<file path="src/rtl/mem_access_pkg.sv">
// Shared types for the MEM-stage memory access block: size codes, FSM states,
// the captured request record and the store lane helpers.
package mem_access_pkg;

  localparam int unsigned XLEN            = 32;
  localparam int unsigned DEFAULT_TIMEOUT = 255;

  typedef enum logic [1:0] {
    SZ_BYTE     = 2'b00,
    SZ_HALF     = 2'b01,
    SZ_WORD     = 2'b10,
    SZ_WORD_ALT = 2'b11
  } size_e;

  typedef enum logic [1:0] {
    ST_IDLE = 2'd0,
    ST_BUSY = 2'd1,
    ST_DONE = 2'd2
  } state_e;

  typedef struct packed {
    logic [XLEN-1:0] addr;
    logic [XLEN-1:0] wdata;
    logic [3:0]      be;
    logic [1:0]      offset;
    logic            we;
    logic            is_load;
    size_e           size;
    logic            unsigned_ld;
  } req_t;

  function automatic logic misaligned(size_e sz, logic [1:0] ofs);
    logic bad;
    case (sz)
      SZ_BYTE: bad = 1'b0;
      SZ_HALF: bad = ofs[0];
      default: bad = (ofs != 2'b00);
    endcase
    return bad;
  endfunction

  function automatic logic [3:0] lane_be(size_e sz, logic [1:0] ofs);
    logic [3:0] be;
    case (sz)
      SZ_BYTE: be = 4'b0001 << ofs;
      SZ_HALF: be = ofs[1] ? 4'b1100 : 4'b0011;
      default: be = 4'b1111;
    endcase
    return be;
  endfunction

  function automatic logic [XLEN-1:0] lane_data(size_e sz, logic [XLEN-1:0] d);
    logic [XLEN-1:0] r;
    case (sz)
      SZ_BYTE: r = {4{d[7:0]}};
      SZ_HALF: r = {2{d[15:0]}};
      default: r = d;
    endcase
    return r;
  endfunction

endpackage

</file>
<file path="src/rtl/mem_access_if.sv">
// Data-memory request/response bus between the MEM stage and the memory.
interface mem_access_if;
  import mem_access_pkg::*;

  logic            mem_req;
  logic            mem_we;
  logic [XLEN-1:0] mem_addr;
  logic [XLEN-1:0] mem_wdata;
  logic [3:0]      mem_be;
  logic [XLEN-1:0] mem_rdata;
  logic            mem_ack;

  modport master (
    output mem_req, mem_we, mem_addr, mem_wdata, mem_be,
    input  mem_rdata, mem_ack
  );

  modport slave (
    input  mem_req, mem_we, mem_addr, mem_wdata, mem_be,
    output mem_rdata, mem_ack
  );
endinterface

</file>
<file path="src/rtl/mem_access_load_align.sv">
// Load formatter: picks the byte/half lane out of a read word and extends it.
module mem_access_load_align
  import mem_access_pkg::*;
(
  input  logic [XLEN-1:0] rdata,
  input  logic [1:0]      offset,
  input  size_e           size,
  input  logic            unsigned_ld,
  output logic [XLEN-1:0] result_c
);

  logic [7:0]  byte_lane;
  logic [15:0] half_lane;

  always_comb begin
    case (offset)
      2'd0:    byte_lane = rdata[7:0];
      2'd1:    byte_lane = rdata[15:8];
      2'd2:    byte_lane = rdata[23:16];
      default: byte_lane = rdata[31:24];
    endcase
    half_lane = offset[1] ? rdata[31:16] : rdata[15:0];

    case (size)
      SZ_BYTE: result_c = {{24{~unsigned_ld & byte_lane[7]}}, byte_lane};
      SZ_HALF: result_c = {{16{~unsigned_ld & half_lane[15]}}, half_lane};
      default: result_c = rdata;
    endcase
  end

endmodule

</file>
<file path="src/rtl/mem_access.sv">
// MEM stage: passes ALU results through and runs one stalled, bounded memory
// transaction (IDLE -> BUSY -> DONE) per load or store.
module mem_access
  import mem_access_pkg::*;
#(
  parameter int unsigned TIMEOUT = DEFAULT_TIMEOUT
) (
  input  logic             clk,
  input  logic             rst,
  input  logic [XLEN-1:0]  aluresult,
  input  logic [XLEN-1:0]  writedata,
  input  logic [4:0]       rd,
  input  logic             Regwrite,
  input  logic             MemtoReg,
  input  logic             MemRead,
  input  logic             MemWrite,
  input  logic [1:0]       size,
  input  logic             unsigned_ld,
  mem_access_if.master     bus,
  output logic [XLEN-1:0]  aluresultout,
  output logic [XLEN-1:0]  memreadresultout,
  output logic [4:0]       rdout,
  output logic             Regwriteout,
  output logic             MemtoRegout,
  output logic             stall,
  output logic             misalign,
  output logic             bus_error
);

  localparam int unsigned CNT_W = $clog2(TIMEOUT + 1);

  state_e          state;
  state_e          state_nxt;
  req_t            req_q;
  req_t            req_d;
  logic [CNT_W-1:0] cnt;
  logic [CNT_W-1:0] cnt_inc;
  logic [XLEN-1:0] result_q;
  logic            aborted_q;
  logic [XLEN-1:0] load_val;
  size_e           size_in;
  logic            mem_op;
  logic            mis;
  logic            timeout_hit;

  assign size_in     = size_e'(size);
  assign mem_op      = MemRead | MemWrite;
  assign mis         = misaligned(size_in, aluresult[1:0]);
  assign cnt_inc     = cnt + CNT_W'(1);
  assign timeout_hit = (cnt_inc == CNT_W'(TIMEOUT));

  // Request snapshot; a simultaneous read+write is handled as a store.
  always_comb begin
    req_d             = '0;
    req_d.addr        = {aluresult[XLEN-1:2], 2'b00};
    req_d.wdata       = lane_data(size_in, writedata);
    req_d.be          = lane_be(size_in, aluresult[1:0]);
    req_d.offset      = aluresult[1:0];
    req_d.we          = MemWrite;
    req_d.is_load     = MemRead & ~MemWrite;
    req_d.size        = size_in;
    req_d.unsigned_ld = unsigned_ld;
  end

  mem_access_load_align u_load_align (
    .rdata       (bus.mem_rdata),
    .offset      (req_q.offset),
    .size        (req_q.size),
    .unsigned_ld (req_q.unsigned_ld),
    .result_c    (load_val)
  );

  always_ff @(posedge clk or posedge rst) begin
    if (rst) state <= ST_IDLE;
    else     state <= state_nxt;
  end

  always_comb begin
    state_nxt = state;
    case (state)
      ST_IDLE: if (mem_op && !mis) state_nxt = ST_BUSY;
      ST_BUSY: if (bus.mem_ack || timeout_hit) state_nxt = ST_DONE;
      default: state_nxt = ST_IDLE;
    endcase
  end

  // Captured request, timeout counter and the result handed to DONE.
  always_ff @(posedge clk or posedge rst) begin
    if (rst) begin
      req_q     <= '0;
      cnt       <= '0;
      result_q  <= '0;
      aborted_q <= 1'b0;
    end else begin
      case (state)
        ST_IDLE: begin
          cnt <= '0;
          if (mem_op && !mis) begin
            req_q     <= req_d;
            result_q  <= '0;
            aborted_q <= 1'b0;
          end
        end
        ST_BUSY: begin
          cnt <= cnt_inc;
          if (bus.mem_ack) begin
            result_q <= req_q.is_load ? load_val : '0;
          end else if (timeout_hit) begin
            result_q  <= '0;
            aborted_q <= 1'b1;
          end
        end
        default: cnt <= '0;
      endcase
    end
  end

  always_comb begin
    aluresultout     = aluresult;
    rdout            = rd;
    MemtoRegout      = MemtoReg;
    Regwriteout      = Regwrite;
    memreadresultout = '0;
    stall            = 1'b0;
    misalign         = 1'b0;
    bus_error        = 1'b0;
    bus.mem_req      = 1'b0;
    bus.mem_we       = 1'b0;
    bus.mem_addr     = req_q.addr;
    bus.mem_wdata    = req_q.wdata;
    bus.mem_be       = req_q.be;
    case (state)
      ST_IDLE: begin
        if (mem_op) begin
          Regwriteout = 1'b0;
          misalign    = mis;
          stall       = ~mis;
        end
      end
      ST_BUSY: begin
        stall       = 1'b1;
        Regwriteout = 1'b0;
        bus.mem_req = 1'b1;
        bus.mem_we  = req_q.we;
        bus_error   = ~bus.mem_ack & timeout_hit;
      end
      default: begin
        memreadresultout = result_q;
        Regwriteout      = Regwrite & ~aborted_q;
      end
    endcase
  end

endmodule

</file>
<file path="src/flat_wrapper.sv">
// flat-port wrapper written by rule: the top's interface ports become plain ports
module mem_access_flat import mem_access_pkg::*;
#(
  parameter int unsigned TIMEOUT = DEFAULT_TIMEOUT
)
  (clk, rst, aluresult, writedata, rd, Regwrite, MemtoReg, MemRead, MemWrite, size, unsigned_ld, aluresultout, memreadresultout, rdout, Regwriteout, MemtoRegout, stall, misalign, bus_error, bus_mem_req, bus_mem_we, bus_mem_addr, bus_mem_wdata, bus_mem_be, bus_mem_rdata, bus_mem_ack);
  mem_access_if bus_i ();
  input  logic clk;
  input  logic rst;
  input  logic [XLEN-1:0] aluresult;
  input  logic [XLEN-1:0] writedata;
  input  logic [4:0] rd;
  input  logic Regwrite;
  input  logic MemtoReg;
  input  logic MemRead;
  input  logic MemWrite;
  input  logic [1:0] size;
  input  logic unsigned_ld;
  output logic [XLEN-1:0] aluresultout;
  output logic [XLEN-1:0] memreadresultout;
  output logic [4:0] rdout;
  output logic Regwriteout;
  output logic MemtoRegout;
  output logic stall;
  output logic misalign;
  output logic bus_error;
  output wire logic [$bits(bus_i.mem_req)-1:0] bus_mem_req;
  output wire logic [$bits(bus_i.mem_we)-1:0] bus_mem_we;
  output wire logic [$bits(bus_i.mem_addr)-1:0] bus_mem_addr;
  output wire logic [$bits(bus_i.mem_wdata)-1:0] bus_mem_wdata;
  output wire logic [$bits(bus_i.mem_be)-1:0] bus_mem_be;
  input wire logic [$bits(bus_i.mem_rdata)-1:0] bus_mem_rdata;
  input wire logic [$bits(bus_i.mem_ack)-1:0] bus_mem_ack;
  assign bus_mem_req = bus_i.mem_req;
  assign bus_mem_we = bus_i.mem_we;
  assign bus_mem_addr = bus_i.mem_addr;
  assign bus_mem_wdata = bus_i.mem_wdata;
  assign bus_mem_be = bus_i.mem_be;
  assign bus_i.mem_rdata = bus_mem_rdata;
  assign bus_i.mem_ack = bus_mem_ack;
  mem_access #(.TIMEOUT(TIMEOUT)) u_core (.clk(clk), .rst(rst), .aluresult(aluresult), .writedata(writedata), .rd(rd), .Regwrite(Regwrite), .MemtoReg(MemtoReg), .MemRead(MemRead), .MemWrite(MemWrite), .size(size), .unsigned_ld(unsigned_ld), .bus(bus_i), .aluresultout(aluresultout), .memreadresultout(memreadresultout), .rdout(rdout), .Regwriteout(Regwriteout), .MemtoRegout(MemtoRegout), .stall(stall), .misalign(misalign), .bus_error(bus_error));
endmodule
</file>
<file path="config.mk">
export PLATFORM = ihp-sg13g2
export DESIGN_NAME = mem_access_flat
export DESIGN_NICKNAME = d
export VERILOG_FILES = /design/src/rtl/mem_access_pkg.sv /design/src/rtl/mem_access_if.sv /design/src/rtl/mem_access_load_align.sv /design/src/rtl/mem_access.sv /design/src/flat_wrapper.sv
export SDC_FILE = /design/constraint.sdc
export NUM_CORES = 1
export LEC_CHECK = 0
export BUFFER_PORTS_ARGS = -buffer_cell sg13g2_buf_1
export CAP_MARGIN = 20
export CORE_MARGIN = 20
export CORE_UTILIZATION = 56
export CTS_BUF_LIST = sg13g2_buf_4 sg13g2_buf_8
export CTS_CLUSTER_SIZE = 6
export DETAILED_ROUTE_END_ITERATION = 6
export MAX_ROUTING_LAYER = Metal4
export PLACE_DENSITY = 0.89
export SYNTH_ARGS = -nofsm -noshare
export SYNTH_HDL_FRONTEND = slang
export SYNTH_SLANG_ARGS = --single-unit
</file>
<file path="constraint.sdc">
create_clock -name clk -period 3.5 [get_ports clk]
set_input_delay 0.175 -clock clk [delete_from_list [all_inputs] [get_ports clk]]
set_output_delay 0.175 -clock clk [all_outputs]
set_load 0.005 [all_outputs]
</file>
==> flow_metrics.env, run 1 <==
export IMPL_cp_cell_sequence="buf_1, inv_1, nand4_1, a22oi_1, buf_1, buf_1, nand2b_1, o21ai_1"
export IMPL_cts_buffers=49
export IMPL_io_pins=255
export IMPL_yosysWarnings=1
export IMPL_finalHoldViolCount=0
export IMPL_syn_avg_cell_area_um2=16.7
export IMPL_peakVddDrop_mv=5.40
export IMPL_path_class="reg -> reg"
export IMPL_critical_path_top_delay_family="buffers and inverters"
export IMPL_fillCellCount=967
export IMPL_grt_setup_unrepaired="no"
export IMPL_fin_area_um2=13500
export IMPL_synth_xor_area_share_pct=0.889
export IMPL_syn_cell_area_um2=11400
export IMPL_swShare_pct=25.0
export IMPL_synth_compound_area_share_pct=13.6
export IMPL_path_buf_inv=4
export IMPL_synth_top_cell_by_area="dfrbpq_1"
export IMPL_rows=37
export IMPL_root_buffer="buf_8"
export IMPL_post_drt_wl_per_cell_um=27.6
export IMPL_grt_overflow_total=0
export IMPL_maxCapViolations=0
export IMPL_status="finished, violations left"
export IMPL_intPower_mw=4.29
export IMPL_synth_top_area_share_pct=49.7
export IMPL_clkLatencyLatePin_ps=290
export IMPL_drive_gt1_share_pct=7.42
export IMPL_nets=1004
export IMPL_p_per_area_nw_per_um2=424
export IMPL_critPathSlowestCell="a22oi_1"
export IMPL_ant_nets=0
export IMPL_taps=0
export IMPL_hold_class="in -> reg"
export IMPL_period_needed_ps=1470
export IMPL_ctsResizeCount=0
export IMPL_max_slew_worst_pin_slew_ps=273
export IMPL_drt_total_wl_um=24900
export IMPL_period_share_pct=42.0
export IMPL_dp_slack_ps=1950
export IMPL_max_slew_margin_rel_pct=89.1
export IMPL_clk_path_buf_depth=3
export IMPL_postCtsHoldBufs=0
export IMPL_cts_sinks=116
export IMPL_die_y_um=183
export IMPL_fp_coreArea_um2=19900
export IMPL_antenna_found_initial=0
export IMPL_portBuffers=240
export IMPL_crit_path_frequent_cell="buf_1"
export IMPL_synth_comb_area_leader="simple AND/OR/NAND/NOR gates"
export IMPL_muxShareOfSynthArea_pct=8.59
export IMPL_finClkSkew_ps=5.54
export IMPL_yosys_area_share_simple_pct=14.5
export IMPL_vias=5073
export IMPL_antennaDiodeCount=0
export IMPL_place_congestion=0.768
export IMPL_grt_max_degree=17
export IMPL_pwr_share_clk_pct=26.3
export IMPL_start_kind="flip-flop"
export IMPL_maxSlewViolCount=0
export IMPL_dr_pass1_iters=4
export IMPL_hpwl_um=20100
export IMPL_die_w_um=183
export IMPL_grt_first_pass_wirelength_um=38100
export IMPL_critical_path_required_ps=3660
export IMPL_synth_cells=683
export IMPL_leakagePower_nw=493
export IMPL_fin_tns_setup_ps=0
export IMPL_max_freq_ghz=0.680
export IMPL_netlist_top_cells_area="dfrbpq_1 (50%), mux2_1 (8.4%), buf_1 (7.9%)"
export IMPL_yosys_register_bits=116
export IMPL_synth_ff_type="dfrbpq_1"
export IMPL_cts_setup_buffers=0
export IMPL_cts_tree="built"
export IMPL_drt_iter0_markers=191
export IMPL_ys_types=34
export IMPL_endpoint_kind="flip-flop"
export IMPL_seq_area_frac_synth_pct=49.7
export IMPL_p_sw_mw=1.43
export IMPL_syn_to_final_growth_pct=18.0
export IMPL_violations="fanout limit"
export IMPL_clkTransAtPathRegs_ps=20
export IMPL_power_total_mw=5.72
export IMPL_dieArea_um2=33400
export IMPL_postLayoutSetupSlackWorst_ps=2030
export IMPL_grt_use_total_pct=13.9
export IMPL_place_area_um2=12300
export IMPL_htreeDepth=5
export IMPL_grt_pass1_vias=5473
export IMPL_vias_per_cell=5.62
export IMPL_critPathMaxStageDelay_ps=230
export IMPL_worstPathMaxFanout=8
export IMPL_fanout_violations=1
export IMPL_comb_power_share_pct=24.3
export IMPL_crit_arrival_ps=1630
export IMPL_finalSetupViolations=0
export IMPL_pwr_share_seq_pct=49.4
export IMPL_initial_core_util_pct=57.3
export IMPL_drc=0
-- cell usage after synthesis (2+ instances only) --
master    instances
inv_1            10
buf_2             5
dfrbpq_1        116
a21o_1           16
a22oi_1          10
nand4_1           3
a21oi_1          60
nand3_1           3
nor4_2            2
xnor2_1           4
nor2b_1          25
nor3_1           11
buf_1           125
buf_4             8
a21oi_2          11
xor2_1            3
nand2_1          39
nand2b_1         35
buf_8             8
nand2_2           2
o21ai_1          59
mux2_1           53
buf_16            3
and2_1           33
nor2_1           30
-- routing by layer --
layer	global-route usage [%]	vias up	wire [µm]
Metal1	-	2702	-
Metal2	25.8	2276	13400
Metal3	15.5	95	11000
Metal4	0.0944	0	535
Metal5	-	-	0
-- power by group through the flow --
stage               sequential, mW  clock, mW  combinational (mW)
floorplan                     2.74          0                1.23
global placement              2.83          0                1.35
detailed placement            2.84          0                1.39
CTS                           2.83       1.52                1.39
global route                  2.88       1.59                1.54
finish                        2.83       1.50                1.39
-- final timing paths --
| check | start | endpoint | slack [ps] | cells past startpoint |
|---|---|---|---|---|
| worst max-delay path | u_core.state[1] | u_core.result_q[24] | 2030 | 8 |
| worst min-delay path | MemWrite | u_core.req_q[3] | 60 | 2 |
| worst max register to register | u_core.state[1] | u_core.result_q[24] | 2030 | 8 |
| worst min register to register | u_core.bus.mem_wdata[8] | u_core.bus.mem_wdata[8] | 280 | 2 |
| max in group asynchronous | rst | u_core.bus.mem_wdata[18] | 2260 | 6 |
| min in group asynchronous | rst | u_core.bus.mem_addr[21] | 260 | 2 |
-- layout make-up --
type                    instances  area, µm²  share of cell area (%)
flip-flops and latches        116       5680                    42.1
clock buffers                  49       1160                    8.57
tie cells                       2       14.5                   0.108
clock inverters                12       65.3                   0.484
multi-input cells             407       4290                    31.8
inverters                      10       54.4                   0.403
repair buffers                307       2230                    16.5
-- flip-flops by register name (all words and copies together), names as in the netlist --
name,flops
u_core.result_q,32
u_core.bus.mem_wdata,32
u_core.cnt,8
u_core.bus.mem_addr,30
u_core.state,2
u_core.req_q,7
u_core.aborted_q,1
u_core.bus.mem_be,4
-- kinds of logic (layout without fill, tap and decap cells) --
family	Yosys count	in the layout
buf+inv	159	378
xor+xnor	7	7
simple gates	190	190
mux	54	54
compound gates	156	156
other cells	1	2
flops	116	116
-- layout by cell type (no fill, tap or decap), drive strengths merged --
cell type and count:
and3 1, buf 356, nor3 11, nor4 3, tielo 2, nand4 3, dfrbpq 116, a21o 16
nand2 41, a22oi 10, xor2 3, nor2 30, o21ai 59, and2 33, a21oi 71, or2 1
xnor2 4, mux2 54, nor2b 26, nand2b 36, inv 22, nand3 3, or4 1, and4 1
-- per-stage QoR --
| stage | util (%) | hold WS [ps] | std cells |
|---|---|---|---|
| 6_report | 67.7 | 60.9 | 903 |
| 5_1_grt | 67.7 | 47.2 | 903 |
| 4_1_cts | 67.7 | 49.6 | 903 |
| 3_5_place_dp | 61.6 | 279 | 842 |
| 3_3_place_gp | 61.6 | 273 | 842 |
| 2_1_floorplan | - | 247 | 684 |
No activity file was read; power rests on OpenSTA's default activity.
==> run 2: changes to the inputs <==
Settings changed: ABC_AREA from default to 1, CORE_UTILIZATION 56 to 47, PLACE_DENSITY 0.89 to 0.79.
Clock period 3.5 ns to 1.2 ns, I/O delays scaled along.
==> flow_metrics.env, run 2 <==
export IMPL_die_y_um=196
export IMPL_root_buffer="buf_8"
export IMPL_cts_sinks=116
export IMPL_antennaDiodeCount=0
export IMPL_period_share_pct=103
export IMPL_yosysWarnings=1
export IMPL_htreeDepth=5
export IMPL_crit_arrival_ps=1410
export IMPL_vias=5926
export IMPL_dr_pass1_iters=5
export IMPL_r2r_slack_ps=-40
export IMPL_syn_cell_area_um2=11500
export IMPL_synth_ff_type="dfrbpq_1"
export IMPL_fp_coreArea_um2=23600
export IMPL_portBuffers=240
export IMPL_ant_nets=0
export IMPL_rows=40
export IMPL_r2r_cells=12
export IMPL_cp_cell_sequence="nand2_2, nor2_2, nand3_1, nand2b_2, nand3_1, buf_1, nand2_2, nand2_2, buf_8, buf_16, nand2_2, nand2_2"
export IMPL_finalHoldViolCount=0
export IMPL_netlist_top_cells_area="dfrbpq_1 (49%), nand2_1 (9.9%), buf_1 (7.3%)"
export IMPL_ys_types=29
export IMPL_finClkSkew_ps=9.15
export IMPL_drt_total_wl_um=28400
export IMPL_postLayoutSetupSlackWorst_ps=-38.4
export IMPL_yosys_register_bits=116
export IMPL_grt_overflow_total=0
export IMPL_post_drt_wl_per_cell_um=25.7
export IMPL_p_per_area_nw_per_um2=962
export IMPL_fanout_violations=1
export IMPL_critical_path_required_ps=1370
export IMPL_worstPathMaxFanout=7
export IMPL_final_common_cell="buf_1"
export IMPL_wl_metal3_um=11600
export IMPL_synth_top_cell_by_area="dfrbpq_1"
export IMPL_syn_to_final_growth_pct=33.8
export IMPL_layout_common_cells="buf_1 (319), nand2_1 (151), dfrbpq_1 (111)"
export IMPL_endpoint_kind="flip-flop"
export IMPL_finalSetupViolations=33
export IMPL_synth_cells=774
export IMPL_grt_pass1_vias=6042
export IMPL_clkTransAtPathRegs_ps=20
export IMPL_die_w_um=196
export IMPL_max_slew_worst_pin_slew_ps=302
export IMPL_taps=0
export IMPL_power_total_mw=14.8
export IMPL_io_pins=255
export IMPL_antenna_found_initial=0
export IMPL_path_class="reg -> reg"
export IMPL_peakVddDrop_mv=21.7
export IMPL_synth_most_common_cell="nand2_1"
export IMPL_nets=1207
export IMPL_grt_setup_unrepaired="yes"
export IMPL_grt_max_degree=17
export IMPL_synth_commonest_cells="nand2_1 (157), dfrbpq_1 (116), buf_1 (115)"
export IMPL_violations="fanout limit, setup timing"
export IMPL_start_kind="flip-flop"
export IMPL_maxSlewViolCount=0
export IMPL_clkLatencyLatePin_ps=290
export IMPL_syn_avg_cell_area_um2=14.9
export IMPL_dieArea_um2=38600
export IMPL_period_needed_ps=1240
export IMPL_vias_per_cell=5.36
export IMPL_seq_area_frac_synth_pct=49.4
export IMPL_synth_top_area_share_pct=49.4
export IMPL_crit_path_frequent_cell="nand2_2"
export IMPL_place_congestion=0.741
export IMPL_drive_gt1_share_pct=16.0
export IMPL_grt_first_pass_wirelength_um=43000
export IMPL_finish_utilization_pct=65.3
export IMPL_maxCapViolations=0
export IMPL_cts_buffers=49
export IMPL_wl_metal2_um=15600
export IMPL_max_freq_ghz=0.808
export IMPL_critPathSlowestCell="dfrbpq_2"
export IMPL_drt_iter0_markers=308
export IMPL_wl_metal4_um=1150
export IMPL_drc=0
export IMPL_hpwl_um=21200
export IMPL_grt_use_total_pct=13.4
export IMPL_hold_class="in -> async"
export IMPL_critPathMaxStageDelay_ps=190
export IMPL_status="finished, violations left"
export IMPL_clk_path_buf_depth=3
export IMPL_cts_tree="built"
export IMPL_initial_core_util_pct=48.8
export IMPL_max_slew_margin_rel_pct=87.9
export IMPL_leakagePower_nw=636
## run 2: routing by layer
metal   vias up  track usage [%]  part of all wire (%)
Metal1     3102                -                     -
Metal2     2640             25.8                    55
Metal3      184             14.0                    41
Metal4        0            0.103                   4.1
Metal5        -                -                     0
## run 2: final timing paths
| kind | start | to |
|---|---|---|
| worst min register to register | u_core.cnt[0] | u_core.cnt[0] |
| worst min-delay path | rst | u_core.result_q[6] |
| min in group clk | writedata[31] | u_core.bus.mem_wdata[31] |
| worst max register to register | u_core.cnt[3] | u_core.result_q[2] |
| max in group asynchronous | rst | u_core.result_q[16] |
| worst max-delay path | u_core.cnt[3] | u_core.result_q[2] |
## run 2: critical path, delay by kind of cell (launching register included)
kind	cells	cell delay [ps]
DFF	1	190
and+or+nand+nor	9	630
buffers and inverters	3	300
## run 2: power by group
part | total (mW) | switching [mW] | internal [mW]
sequential | 7.26 | 0.434 | 6.83
combinational | 3.16 | 1.58 | 1.57
clock | 4.40 | 1.39 | 3.01
total | 14.8 | 3.41 | 11.4
## run 2: cells by family (layout without fill, tap and decap cells)
logic type,Yosys count,count (layout),share of synthesized area [%]
and+or+nand+nor,296,296,21.7
DFF,116,116,49.4
muxes,32,32,5.05
buffers and inverters,215,546,13.7
other,1,2,0.0631
AOI/OAI and AO/OA,113,113,9.93
xor gates and xnor gates,1,1,0.126
## run 2: final cells by class
| class | count | area [µm²] |
|---|---|---|
| timing repair buffer | 413 | 3800 |
| sequential | 116 | 5690 |
| inverter | 72 | 408 |
| clock buffer | 49 | 1160 |
| tie | 2 | 14.5 |
| multi-input combinational | 442 | 4270 |
| clock inverter | 12 | 65.3 |
| fill | 1158 | 8190 |
## run 2: timing repair
| item | 4_1_cts | 5_1_grt |
|---|---|---|
| gates resized for setup | 14 | 24 |
| setup buffers | 5 | 11 |
| endpoints found under the setup margin | 23 | 53 |
| pin swaps | 1 | 2 |
| endpoints found under the hold margin | 52 | 0 |
| hold buffers | 51 | 0 |
## run 2: per-stage QoR
stage,hold slack (ps),cells,area (µm²),setup slack (ps),setup TNS (ps)
6_report,22.6,1106,15400,-38.4,-839
3_3_place_gp,120,978,13000,-24.0,-261
4_1_cts,0.825,1095,15200,3.22,0
5_1_grt,10.5,1106,15400,-151,-4460
3_5_place_dp,120,978,13000,-62.0,-1670
2_1_floorplan,171,775,11500,85.3,0
